===== config.mk =====
export PLATFORM = asap7
export DESIGN_NAME = vga_sync_ctrl
export DESIGN_NICKNAME = d
export VERILOG_FILES = /design/src/rtl/vga_sync_ctrl.sv
export SDC_FILE = /design/constraint.sdc
export NUM_CORES = 1
export LEC_CHECK = 0
export BUFFER_PORTS_ARGS = -buffer_cell BUFx4_ASAP7_75t_R
export CORE_MARGIN = 1.2
export CORE_UTILIZATION = 25
export CORNER = BC
export CTS_BUF_LIST = BUFx8_ASAP7_75t_R
export CTS_CLUSTER_DIAMETER = 40
export CTS_CLUSTER_SIZE = 25
export DETAILED_ROUTE_END_ITERATION = 10
export RECOVER_POWER = 25
export SLEW_MARGIN = 20
export SYNTH_ARGS = -nofsm -noshare
export SYNTH_HDL_FRONTEND = slang
export SYNTH_SLANG_ARGS = --single-unit

===== constraint.sdc =====
# times in ps, capacitances in fF
create_clock -name Clk -period 282 [get_ports Clk]
set_clock_uncertainty 5 [all_clocks]
set_input_delay 14.1 -clock Clk [delete_from_list [all_inputs] [get_ports Clk]]
set_output_delay 14.1 -clock Clk [all_outputs]
set_load 3 [all_outputs]

===== src/rtl/vga_sync_ctrl.sv =====
// vga_sync_ctrl: VGA scan timing with porch/sync state machines, a 2:1 pixel
// enable, and a per-line prefetch handshake that flags late line-buffer fills.
module vga_sync_ctrl #(
    parameter int H_ACTIVE = 640,
    parameter int H_FRONT  = 16,
    parameter int H_SYNC   = 96,
    parameter int H_BACK   = 48,
    parameter int V_ACTIVE = 480,
    parameter int V_FRONT  = 10,
    parameter int V_SYNC   = 2,
    parameter int V_BACK   = 33
) (
    input  logic       Clk,
    input  logic       Reset,
    input  logic       line_ack,
    output logic       hsync,
    output logic       vsync,
    output logic       video_on,
    output logic [9:0] pixel_x,
    output logic [9:0] pixel_y,
    output logic       pix_tick,
    output logic       line_end,
    output logic       frame_start,
    output logic       line_req,
    output logic [9:0] line_y,
    output logic       underrun
);

    localparam int H_TOTAL = H_ACTIVE + H_FRONT + H_SYNC + H_BACK;
    localparam int V_TOTAL = V_ACTIVE + V_FRONT + V_SYNC + V_BACK;

    localparam logic [9:0] H_LAST     = 10'(H_TOTAL - 1);
    localparam logic [9:0] H_FP_START = 10'(H_ACTIVE);
    localparam logic [9:0] H_SY_START = 10'(H_ACTIVE + H_FRONT);
    localparam logic [9:0] H_BP_START = 10'(H_ACTIVE + H_FRONT + H_SYNC);
    localparam logic [9:0] V_LAST     = 10'(V_TOTAL - 1);
    localparam logic [9:0] V_FP_START = 10'(V_ACTIVE);
    localparam logic [9:0] V_SY_START = 10'(V_ACTIVE + V_FRONT);
    localparam logic [9:0] V_BP_START = 10'(V_ACTIVE + V_FRONT + V_SYNC);
    localparam logic [9:0] V_VISIBLE  = 10'(V_ACTIVE);

    typedef enum logic [1:0] {H_ACT = 2'd0, H_FP = 2'd1, H_SY = 2'd2, H_BP = 2'd3} hstate_t;
    typedef enum logic [1:0] {V_ACT = 2'd0, V_FP = 2'd1, V_SY = 2'd2, V_BP = 2'd3} vstate_t;

    logic       pix_tick_q, pix_tick_d;
    logic [9:0] hpos_q, hpos_d;
    logic [9:0] vpos_q, vpos_d;
    hstate_t    hstate_q, hstate_d;
    vstate_t    vstate_q, vstate_d;
    logic       hsync_q, hsync_d;
    logic       vsync_q, vsync_d;
    logic       video_on_q, video_on_d;
    logic       line_end_q, line_end_d;
    logic       frame_start_q, frame_start_d;
    logic       line_req_q, line_req_d;
    logic [9:0] line_y_q, line_y_d;
    logic       underrun_q, underrun_d;

    logic       h_wrap_s;
    logic       bp_entry_s;
    logic [9:0] next_line_s;

    // Wrap of the horizontal counter and the line that follows the current one.
    always_comb begin
        h_wrap_s    = pix_tick_q && (hpos_q == H_LAST);
        next_line_s = (vpos_q == V_LAST) ? 10'd0 : (vpos_q + 10'd1);
    end

    // Pixel enable toggles every clock; scan counters advance on enabled clocks.
    always_comb begin
        pix_tick_d = ~pix_tick_q;
        hpos_d     = hpos_q;
        vpos_d     = vpos_q;
        if (h_wrap_s) begin
            hpos_d = 10'd0;
            vpos_d = next_line_s;
        end else if (pix_tick_q) begin
            hpos_d = hpos_q + 10'd1;
        end else begin
            hpos_d = hpos_q;
        end
    end

    // Horizontal state machine follows the next horizontal position.
    always_comb begin
        hstate_d = hstate_q;
        if (pix_tick_q) begin
            case (hstate_q)
                H_ACT:   hstate_d = (hpos_d == H_FP_START) ? H_FP  : H_ACT;
                H_FP:    hstate_d = (hpos_d == H_SY_START) ? H_SY  : H_FP;
                H_SY:    hstate_d = (hpos_d == H_BP_START) ? H_BP  : H_SY;
                H_BP:    hstate_d = (hpos_d == 10'd0)      ? H_ACT : H_BP;
                default: hstate_d = H_ACT;
            endcase
        end else begin
            hstate_d = hstate_q;
        end
    end

    // Vertical state machine only moves on the end-of-line wrap.
    always_comb begin
        vstate_d = vstate_q;
        if (h_wrap_s) begin
            case (vstate_q)
                V_ACT:   vstate_d = (vpos_d == V_FP_START) ? V_FP  : V_ACT;
                V_FP:    vstate_d = (vpos_d == V_SY_START) ? V_SY  : V_FP;
                V_SY:    vstate_d = (vpos_d == V_BP_START) ? V_BP  : V_SY;
                V_BP:    vstate_d = (vpos_d == 10'd0)      ? V_ACT : V_BP;
                default: vstate_d = V_ACT;
            endcase
        end else begin
            vstate_d = vstate_q;
        end
    end

    // Sync/blank outputs track the next states so they align with pixel_x/pixel_y.
    always_comb begin
        hsync_d       = hsync_q;
        vsync_d       = vsync_q;
        video_on_d    = video_on_q;
        line_end_d    = h_wrap_s;
        frame_start_d = h_wrap_s && (vpos_q == V_LAST);
        if (pix_tick_q) begin
            hsync_d    = (hstate_d != H_SY);
            vsync_d    = (vstate_d != V_SY);
            video_on_d = (hstate_d == H_ACT) && (vstate_d == V_ACT);
        end else begin
            hsync_d    = hsync_q;
            vsync_d    = vsync_q;
            video_on_d = video_on_q;
        end
    end

    // Prefetch handshake: request the next visible line at back-porch entry;
    // an ack always wins, otherwise the line start is a hard deadline.
    always_comb begin
        bp_entry_s = pix_tick_q && (hstate_q == H_SY) && (hstate_d == H_BP);
        line_req_d = line_req_q;
        line_y_d   = line_y_q;
        underrun_d = underrun_q;
        if (line_req_q) begin
            if (line_ack) begin
                line_req_d = 1'b0;
            end else if (h_wrap_s) begin
                line_req_d = 1'b0;
                underrun_d = 1'b1;
            end else begin
                line_req_d = 1'b1;
            end
        end else if (bp_entry_s && (next_line_s < V_VISIBLE)) begin
            line_req_d = 1'b1;
            line_y_d   = next_line_s;
        end else begin
            line_req_d = 1'b0;
        end
    end

    // State and output registers.
    always_ff @(posedge Clk or posedge Reset) begin
        if (Reset) begin
            pix_tick_q    <= 1'b0;
            hpos_q        <= 10'd0;
            vpos_q        <= 10'd0;
            hstate_q      <= H_ACT;
            vstate_q      <= V_ACT;
            hsync_q       <= 1'b1;
            vsync_q       <= 1'b1;
            video_on_q    <= 1'b0;
            line_end_q    <= 1'b0;
            frame_start_q <= 1'b0;
            line_req_q    <= 1'b0;
            line_y_q      <= 10'd0;
            underrun_q    <= 1'b0;
        end else begin
            pix_tick_q    <= pix_tick_d;
            hpos_q        <= hpos_d;
            vpos_q        <= vpos_d;
            hstate_q      <= hstate_d;
            vstate_q      <= vstate_d;
            hsync_q       <= hsync_d;
            vsync_q       <= vsync_d;
            video_on_q    <= video_on_d;
            line_end_q    <= line_end_d;
            frame_start_q <= frame_start_d;
            line_req_q    <= line_req_d;
            line_y_q      <= line_y_d;
            underrun_q    <= underrun_d;
        end
    end

    assign pix_tick    = pix_tick_q;
    assign pixel_x     = hpos_q;
    assign pixel_y     = vpos_q;
    assign hsync       = hsync_q;
    assign vsync       = vsync_q;
    assign video_on    = video_on_q;
    assign line_end    = line_end_q;
    assign frame_start = frame_start_q;
    assign line_req    = line_req_q;
    assign line_y      = line_y_q;
    assign underrun    = underrun_q;

endmodule


Word level (Yosys, flattened, before mapping)
Cells that the tools add are included.

Add/subtract/negate cells: 2. Multipliers: 0. Div/mod/pow operators: 0. Magnitude comparators: 1. Equality and inequality tests: 17. Shifts and indexed selects: 0. Muxes and demuxes: 20. Bitwise operators: 3. Reduce and logical (&&, ||, !) cells: 14.

Operators by type and width (count): $eq A10 B10 Y1 const B (5); $mux W10 (4); $eq A10 B9 Y1 const B (3); $add A10 B1 Y10 const B (2); $logic_not A10 Y1 (2); $pmux W2 S4 (2); $mux W2 (6); $eq A2 B2 Y1 const B (5); $lt A10 B9 Y1 const B (1); $logic_not A2 Y1 (4); $mux W1 (8); $logic_and A1 B1 Y1 (6); $eq A2 B1 Y1 const B (2); $ne A2 B2 Y1 const B (2); $not A1 Y1 (3); $reduce_and A3 Y1 (1); $reduce_and A2 Y1 (1).

Register bits after elaboration: 42. Latch bits: 0. Memory bits (writable): 0. Memory bits (read-only): 0. Bits of input ports: 3. Output and inout port bits: 38. Word-level logic and storage cells: 70. Memories kept: 0.

Longest topological paths before layout
Gate-level depths: netlist of the first run.

Word-level depth: 12. Depth in mapped cells: 11. Depth with buffers taken out: 8.

Worst setup path after synthesis of the first run
No wires, ideal clock.

Kind: register -> register. Start point: reg hpos_q[4], in the netlist pixel_x[4]. End point: reg vsync_q, in the netlist vsync. Setup time: 14.7 ps. Data arrival time: 280.2 ps. Data required time: 262.3 ps. Slack: -18.0 ps. Stages on the path, launching flop included: 10. Path buffers: 1. Clock period less this slack: 300.0 ps. Path through: DFFASRHQNx1 -> INVx1 -> AND5x2 -> BUFx4f -> AND3x2 -> AOI221x1 -> OR4x1 -> NAND2x2 -> AO211x2 -> OA31x2.

Cells in the longest elaborated chain, start to end: 8. Elaborated cells between the ends (all ways): 14. Classes of those cells: eq/ne (5); mux (7); reduce/logical (2).

Ends and longest elaborated chain: start: declaration (line 46) `logic [9:0] hpos_q, hpos_d;`; start signal: assignment (line 176) `hpos_q <= hpos_d;`; $eq A10 B10 Y1 * (line 65) `h_wrap_s = pix_tick_q && (hpos_q == H_LAST);`; $logic_and A1 B1 Y1 * (line 65); $mux W10 (line 74) `if (h_wrap_s) begin`; $eq A10 B9 Y1, or another cell as far along (line 107) `V_SY: vstate_d = (vpos_d == V_BP_START) ? V_BP : V_SY;`; $mux W1, or another cell as far along (line 107); $pmux W2 S4 (line 104) `case (vstate_q)`; $mux W2 * (line 103) `if (h_wrap_s) begin`; $ne A2 B2 Y1 * (line 125) `vsync_d = (vstate_d != V_SY);`; end signal: assignment (line 181) `vsync_q <= vsync_d;`; end: declaration (line 51) `logic vsync_q, vsync_d;`.

Every way passes the cells marked *; elsewhere a longest branch is shown, timed or not. A chain may end at the register's enable or synchronous reset.

Worst setup path in the final report of the first run
Start point: reg pix_tick_q, in the netlist pix_tick. End point: reg vsync_q, in the netlist vsync.

Cells in the longest elaborated chain, start to end: 7. Elaborated cells between the ends (all ways): 13. Classes of those cells: eq/ne (4); mux (7); reduce/logical (2).

Ends and longest elaborated chain: start: declaration (line 45) `logic pix_tick_q, pix_tick_d;`; start signal: assignment (line 175) `pix_tick_q <= pix_tick_d;`; $logic_and A1 B1 Y1 (line 65); $mux W10 (line 74); $eq A10 B9 Y1, or another cell as far along (line 107); $mux W1, or another cell as far along (line 107); $pmux W2 S4 (line 104); $mux W2 (line 103); $ne A2 B2 Y1 (line 125).

Several ways; a longest one is shown, not always the timed one.

==> results of run 1 <==
## logic make-up after synthesis
| group | Yosys count | synth area share, % |
|---|---|---|
| AOI/OAI and AO/OA | 60 | 20.2 |
| xor gates and xnor gates | 14 | 5.45 |
| buffers and inverters | 65 | 9.27 |
| DFF | 42 | 38.6 |
| other | 1 | 0.106 |
| and+or+nand+nor | 105 | 26.3 |
## power breakdown
part           internal [µW]  switching (µW)
sequential               131               0
clock                   85.3            81.9
combinational           1.98            10.3
total                    219            92.2
## registers in the layout (all words and copies together) (netlist names)
register	flops
line_req	1
vsync	1
pixel_x	10
video_on	1
pix_tick	1
hstate_q	2
underrun	1
hsync	1
pixel_y	10
line_y	10
line_end	1
vstate_q	2
frame_start	1
## critical path: cells and delay by family (launching register included)
kind,cells,cell delay [ps]
and+or+nand+nor,4,126
AOI/OAI and AO/OA,3,63
DFF,1,43
buffers and inverters,2,39
## Yosys cell counts, drive strengths merged, types with 9 or more instances
library cell	instances	area [µm²]
AND2	14	1.28
AND3	9	0.816
AND4	9	1.02
AO21	11	1.02
BUF	18	1.76
DFFASRHQN	42	15.9
INV	47	2.06
NAND2	14	1.28
NOR2	15	1.37
OA21	9	0.919
OR3	13	1.27
XNOR2	12	1.92
## final cells by class
type | instances | share of cell area [%]
clock buffers | 5 | 1.52
clock inverters | 3 | 0.355
inverters | 47 | 3.63
multi-input cells | 181 | 38.8
flip-flops and latches | 42 | 27.7
well taps | 94 | 4.77
tie cells | 42 | 3.19
repair buffers | 120 | 20.0
## layer usage
| metal | vias to the layer above | part of all wire [%] | track usage (%) |
|---|---|---|---|
| M7 | - | 0 | 0 |
| M6 | 0 | 0 | 0 |
| M5 | 0 | 0.92 | 0.643 |
| M4 | 17 | 7.6 | 1.49 |
| M3 | 149 | 49 | 10.6 |
| M2 | 1780 | 42 | 12.5 |
| M1 | 1251 | - | - |
## how the worst min path moves through the flow
stage	start	endpoint	slack, ps	cells past startpoint
4_1_cts	line_ack	underrun$_DFFE_PP0P_	6	4
3_3_place_gp	hsync$_DFFE_PP1P_	hsync$_DFFE_PP1P_	34	1
6_report	line_ack	underrun$_DFFE_PP0P_	7	4
5_1_grt	line_ack	underrun$_DFFE_PP0P_	7	4
3_5_place_dp	hsync$_DFFE_PP1P_	hsync$_DFFE_PP1P_	35	1
2_1_floorplan	line_ack	underrun$_DFFE_PP0P_	17	2
## through the flow
stage          std cells  setup WS (ps)  area [µm²]  setup TNS (ps)
6_report             534          -7.62        57.5           -19.8
5_1_grt              534          -11.8        57.5           -78.3
4_1_cts              528          -6.59        56.7           -8.65
3_5_place_dp         510          -12.2        54.4           -61.0
3_3_place_gp         510          -12.2        54.4           -27.5
2_1_floorplan        328          -9.44        43.3           -41.4
## timing repair
action	CTS	global route
setup buffers	6	6
gates cloned	2	0
gates resized for setup	5	4
hold buffers	2	0
endpoints found under the hold margin	11	0
pin swaps	15	11
setup endpoints to repair	12	12
==> results by group, run 1 <==
Cells and area
  • Multi-input gate area in the final layout: 22.3 µm²
  • Most frequent cells in the layout: BUFx3, INVx1, DFFASRHQNx1, TIEHIx1, BUFx4
  • Storage element area: 15.9 µm²
  • Synthesis-to-layout area growth: 39.5%
  • Commonest non-fill, non-tap cell in the layout: BUFx3
  • Fraction of layout cells with a size suffix above 1: 49.5%
  • Util after Layout: 35.4%
  • N_diodes: 0
  • Number of fill cells: 769
  • Nets: 442

Setup path
  • Crit path launch type: register
  • Setup Crit Path Kind: reg -> reg
  • Crit Path Max Fanout: 6
  • Worst Path Required: 303 ps
  • R2R cell count: 9
  • R2r startpoint: pix_tick$_DFF_PP0_
  • Crit-path cells: BUFx3 > OR5x1 > BUFx3 > OR5x1 > AO221x1 > OR4x1 > NAND2x2 > AO211x2 > OA31x2
  • RR Endpoint: vsync$_DFFE_PP1P_
  • Crit path max-delay cell type: DFFASRHQNx1
  • Reg2Reg Setup Slack: -8 ps
  • Worst Setup End Kind: register
  • Arrival time worst endpoint: 310 ps
  • Critical Path Start: pix_tick$_DFF_PP0_
  • Slowest Stage Delay on Critical Path: 43 ps
  • Worst setup endpoint: vsync$_DFFE_PP1P_

Logic synthesis
  • Warnings, synthesis: 1
  • Distinct cell type count of the synthesized netlist: 44
  • FF+latch count, synth: 42
  • Post-synth ARST share: 100%
  • Synth Cell Area: 41.2 µm²
  • Synthesized instance count: 287
  • Register area share after synthesis: 38.6%
  • Syn_area_per_cell: 0.144 µm²
  • Ys flop type: DFFASRHQNx1

Detailed routing
  • Initial DRC Count: 56
  • Post-detailed-route count of antenna-violating nets: 0
  • M2 WL: 414 µm
  • Routed wire length: 980 µm
  • Routed wl M3: 481 µm
  • Routed len/inst: 1.84 µm
  • M4 Wirelength: 74 µm
  • Pre-Repair DR Iteration Count: 4
  • DR vias/cell: 5.99
  • DRC Markers: 0
  • Routed vias: 3197

Outcome
  • Outcome: complete, but fails checks
  • Failing checks: negative setup slack

Timing
  • RSZ-0062 raised after global routing: true
  • Period utilization: 103%
  • Period minus WS final: 290 ps
  • Fmax: 3450 MHz
  • Slew Limit Fails: 0
  • PnR worst setup slack: -7.62 ps
  • Rel. slew slack: 70.4%
  • Final hold vios: 0
  • Worst-margin pin slew: 94.7 ps
  • # setup viols final: 9
  • Final hold slack: 6.83 ps

Pwr
  • Pwr Total: 311 µW
  • Maximum VDD drop: 2.31 mV
  • Pwr dens: 5410 nW/µm²
  • Leakage power: 0.0397 µW

Floorplanning
  • Top Ports: 41
  • Die span in y: 15.2 µm
  • Initial core utilization: 25.4%
  • Row count: 47
  • Core area: 162 µm²
  • Die width: 15.2 µm
  • Die Area: 232 µm²

GRT
  • Total gr overflow: 0
  • GRT Resource Usage Total: 5.24%
  • Largest net degree at the start of global routing: 17
  • Vias in the first global route: 3006
  • First-pass GRT wire length: 1550 µm

Clock network
  • CTS max path bufs: 2
  • Worst skew pair latency: 38 ps
  • Clock net sink count: 42
  • CTS root buf: BUFx8
  • CTS H-tree depth: 2
  • Clock slew at reported path FFs: 14 ps
  • CTS tree: done
  • Number of buffers created by CTS: 5

Placement
  • Placer congestion estimate: 0.543
  • Final HPWL DP: 785 µm
  • IO buf count: 40

Worst hold path
  • Worst hold path class: in -> reg

Flow run
  • Max-cap violations: 0
(Power assumes the default switching activity.)
==> inputs of run 2 (changes only) <==
--- a/config.mk
+++ b/config.mk
@@ -5,7 +5,7 @@
 export SDC_FILE = /design/constraint.sdc
 export NUM_CORES = 1
 export LEC_CHECK = 0
-export BUFFER_PORTS_ARGS = -buffer_cell BUFx4_ASAP7_75t_R
+export ABC_AREA = 0
 export CORE_MARGIN = 1.2
 export CORE_UTILIZATION = 25
 export CORNER = BC
@@ -13,6 +13,7 @@
 export CTS_CLUSTER_DIAMETER = 40
 export CTS_CLUSTER_SIZE = 25
 export DETAILED_ROUTE_END_ITERATION = 10
+export DONT_BUFFER_PORTS = 1
 export RECOVER_POWER = 25
 export SLEW_MARGIN = 20
 export SYNTH_ARGS = -nofsm -noshare
==> results by group, run 2 (synthesized netlist as in run 1, its figures left out) <==
Placement
  • Placer congestion estimate: 0.556
  • IO buf count: 0
  • Cells after DPL: 474
  • Final HPWL DP: 763 µm
  • DP Worst Slack: -10.1 ps

Cells and area
  • Util after Layout: 33.2%
  • N_diodes: 0
  • Number of fill cells: 787
  • Most frequent cells in the layout: BUFx3, INVx1, DFFASRHQNx1, TIEHIx1
  • Fraction of layout cells with a size suffix above 1: 45.2%
  • Nets: 411
  • Commonest non-fill, non-tap cell in the layout: BUFx3
  • Non-filler cells, final: 503
  • Synthesis-to-layout area growth: 30.7%

Timing
  • Fmax: 3480 MHz
  • Final hold slack: 0.847 ps
  • # setup viols final: 8
  • Period utilization: 102%
  • Setup TNS: -13.1 ps
  • Rel. slew slack: 83.3%
  • Final hold vios: 0
  • Period minus WS final: 287 ps
  • Worst-margin pin slew: 53.6 ps
  • Slew Limit Fails: 0
  • RSZ-0062 raised after global routing: true
  • PnR worst setup slack: -5.31 ps

GRT
  • GRT Resource Usage Total: 5.25%
  • First-pass GRT wire length: 1530 µm
  • Vias in the first global route: 2952
  • Total gr overflow: 0
  • Largest net degree at the start of global routing: 16

Pwr
  • Leakage power: 0.0358 µW
  • Pwr dens: 5760 nW/µm²
  • Maximum VDD drop: 2.63 mV

Setup path
  • Setup Crit Path Kind: reg -> reg
  • Arrival time worst endpoint: 308 ps
  • Worst Setup End Kind: register
  • Crit path launch type: register
  • Worst Path Required: 302 ps
  • Crit Path Max Fanout: 7

Detailed routing
  • Routed wire length: 977 µm
  • Pre-Repair DR Iteration Count: 4
  • DRC Markers: 0
  • DR vias/cell: 6.31
  • Routed wl M3: 444 µm
  • Post-detailed-route count of antenna-violating nets: 0
  • Initial DRC Count: 61
  • M2 WL: 390 µm
  • M4 Wirelength: 126 µm
  • Routed vias: 3173
  • Routed len/inst: 1.94 µm

Floorplanning
  • Core area: 162 µm²
  • Die width: 15.2 µm
  • Row count: 47
  • Top Ports: 41
  • Die Area: 232 µm²
  • Initial core utilization: 25.4%
  • Die span in y: 15.2 µm

Clock network
  • CTS tree: done
  • Clock net sink count: 42
  • Clock slew at reported path FFs: 15 ps
  • CTS max path bufs: 2
  • CTS root buf: BUFx8
  • Number of buffers created by CTS: 5
  • Worst skew pair latency: 38 ps
  • CTS H-tree depth: 2

Outcome
  • Failing checks: negative setup slack
  • Outcome: complete, but fails checks

Flow run
  • Max-cap violations: 0

Worst hold path
  • Worst hold path class: in -> async
## run 2: final timing paths
kind | to | cells past startpoint | start | slack [ps]
max in group asynchronous | pixel_x[6]$_DFF_PP0_ | 5 | Reset | 220
hold / removal | vsync$_DFFE_PP1P_ | 4 | Reset | 0.8
hold reg to reg | hsync$_DFFE_PP1P_ | 1 | hsync$_DFFE_PP1P_ | 34
setup reg to reg | vsync$_DFFE_PP1P_ | 9 | pixel_x[2]$_DFF_PP0_ | -5
min in group Clk | underrun$_DFFE_PP0P_ | 4 | line_ack | 2
setup / recovery | vsync$_DFFE_PP1P_ | 9 | pixel_x[2]$_DFF_PP0_ | -5
## run 2: through the flow
step / instance area [µm²] / power [µW]
3_3_place_gp: 50.7 / 145
5_1_grt: 53.9 / 322
3_5_place_dp: 50.7 / 145
2_1_floorplan: 43.3 / 144
6_report: 53.9 / 310
4_1_cts: 53.5 / 315
## run 2: what timing repair did
action,CTS,global route
pin swaps,12,15
hold endpoints to repair,15,0
setup endpoints to repair,12,13
cloned,1,0
resized for setup,3,3
setup buffers,11,3
hold buffers,6,0
## run 2: cell type report
type | instances | area, µm² | area share, %
tie cells | 42 | 1.84 | 3.41
flip-flops and latches | 42 | 15.9 | 29.5
inverters | 47 | 2.08 | 3.87
multi-input cells | 180 | 21.9 | 40.7
clock buffers | 5 | 0.875 | 1.62
well taps | 94 | 2.74 | 5.09
repair buffers | 90 | 8.28 | 15.4
clock inverters | 3 | 0.204 | 0.379
## run 2: layer usage
layer,vias up,part of all wire (%),track usage [%]
M4,17,13,2.31
M6,0,0,0
M3,195,45,9.95
M5,0,1.5,0.803
M1,1188,-,-
M2,1773,40,12.5
M7,-,0,0
## run 2: power breakdown
group / total, µW / internal, µW / switching [µW]
sequential: 131 / 131 / 0
combinational: 12.1 / 1.70 / 10.3
clock: 167 / 85.3 / 81.7
## run 2: critical path, cell delays in order (launching register included)
cell	delay [ps]
DFFASRHQNx1	46
BUFx3	18
OR5x1	40
BUFx3	22
OR5x1	30
AO221x1	22
OR4x1	35
NAND2x2	15
AO211x2	23
OA31x2	18
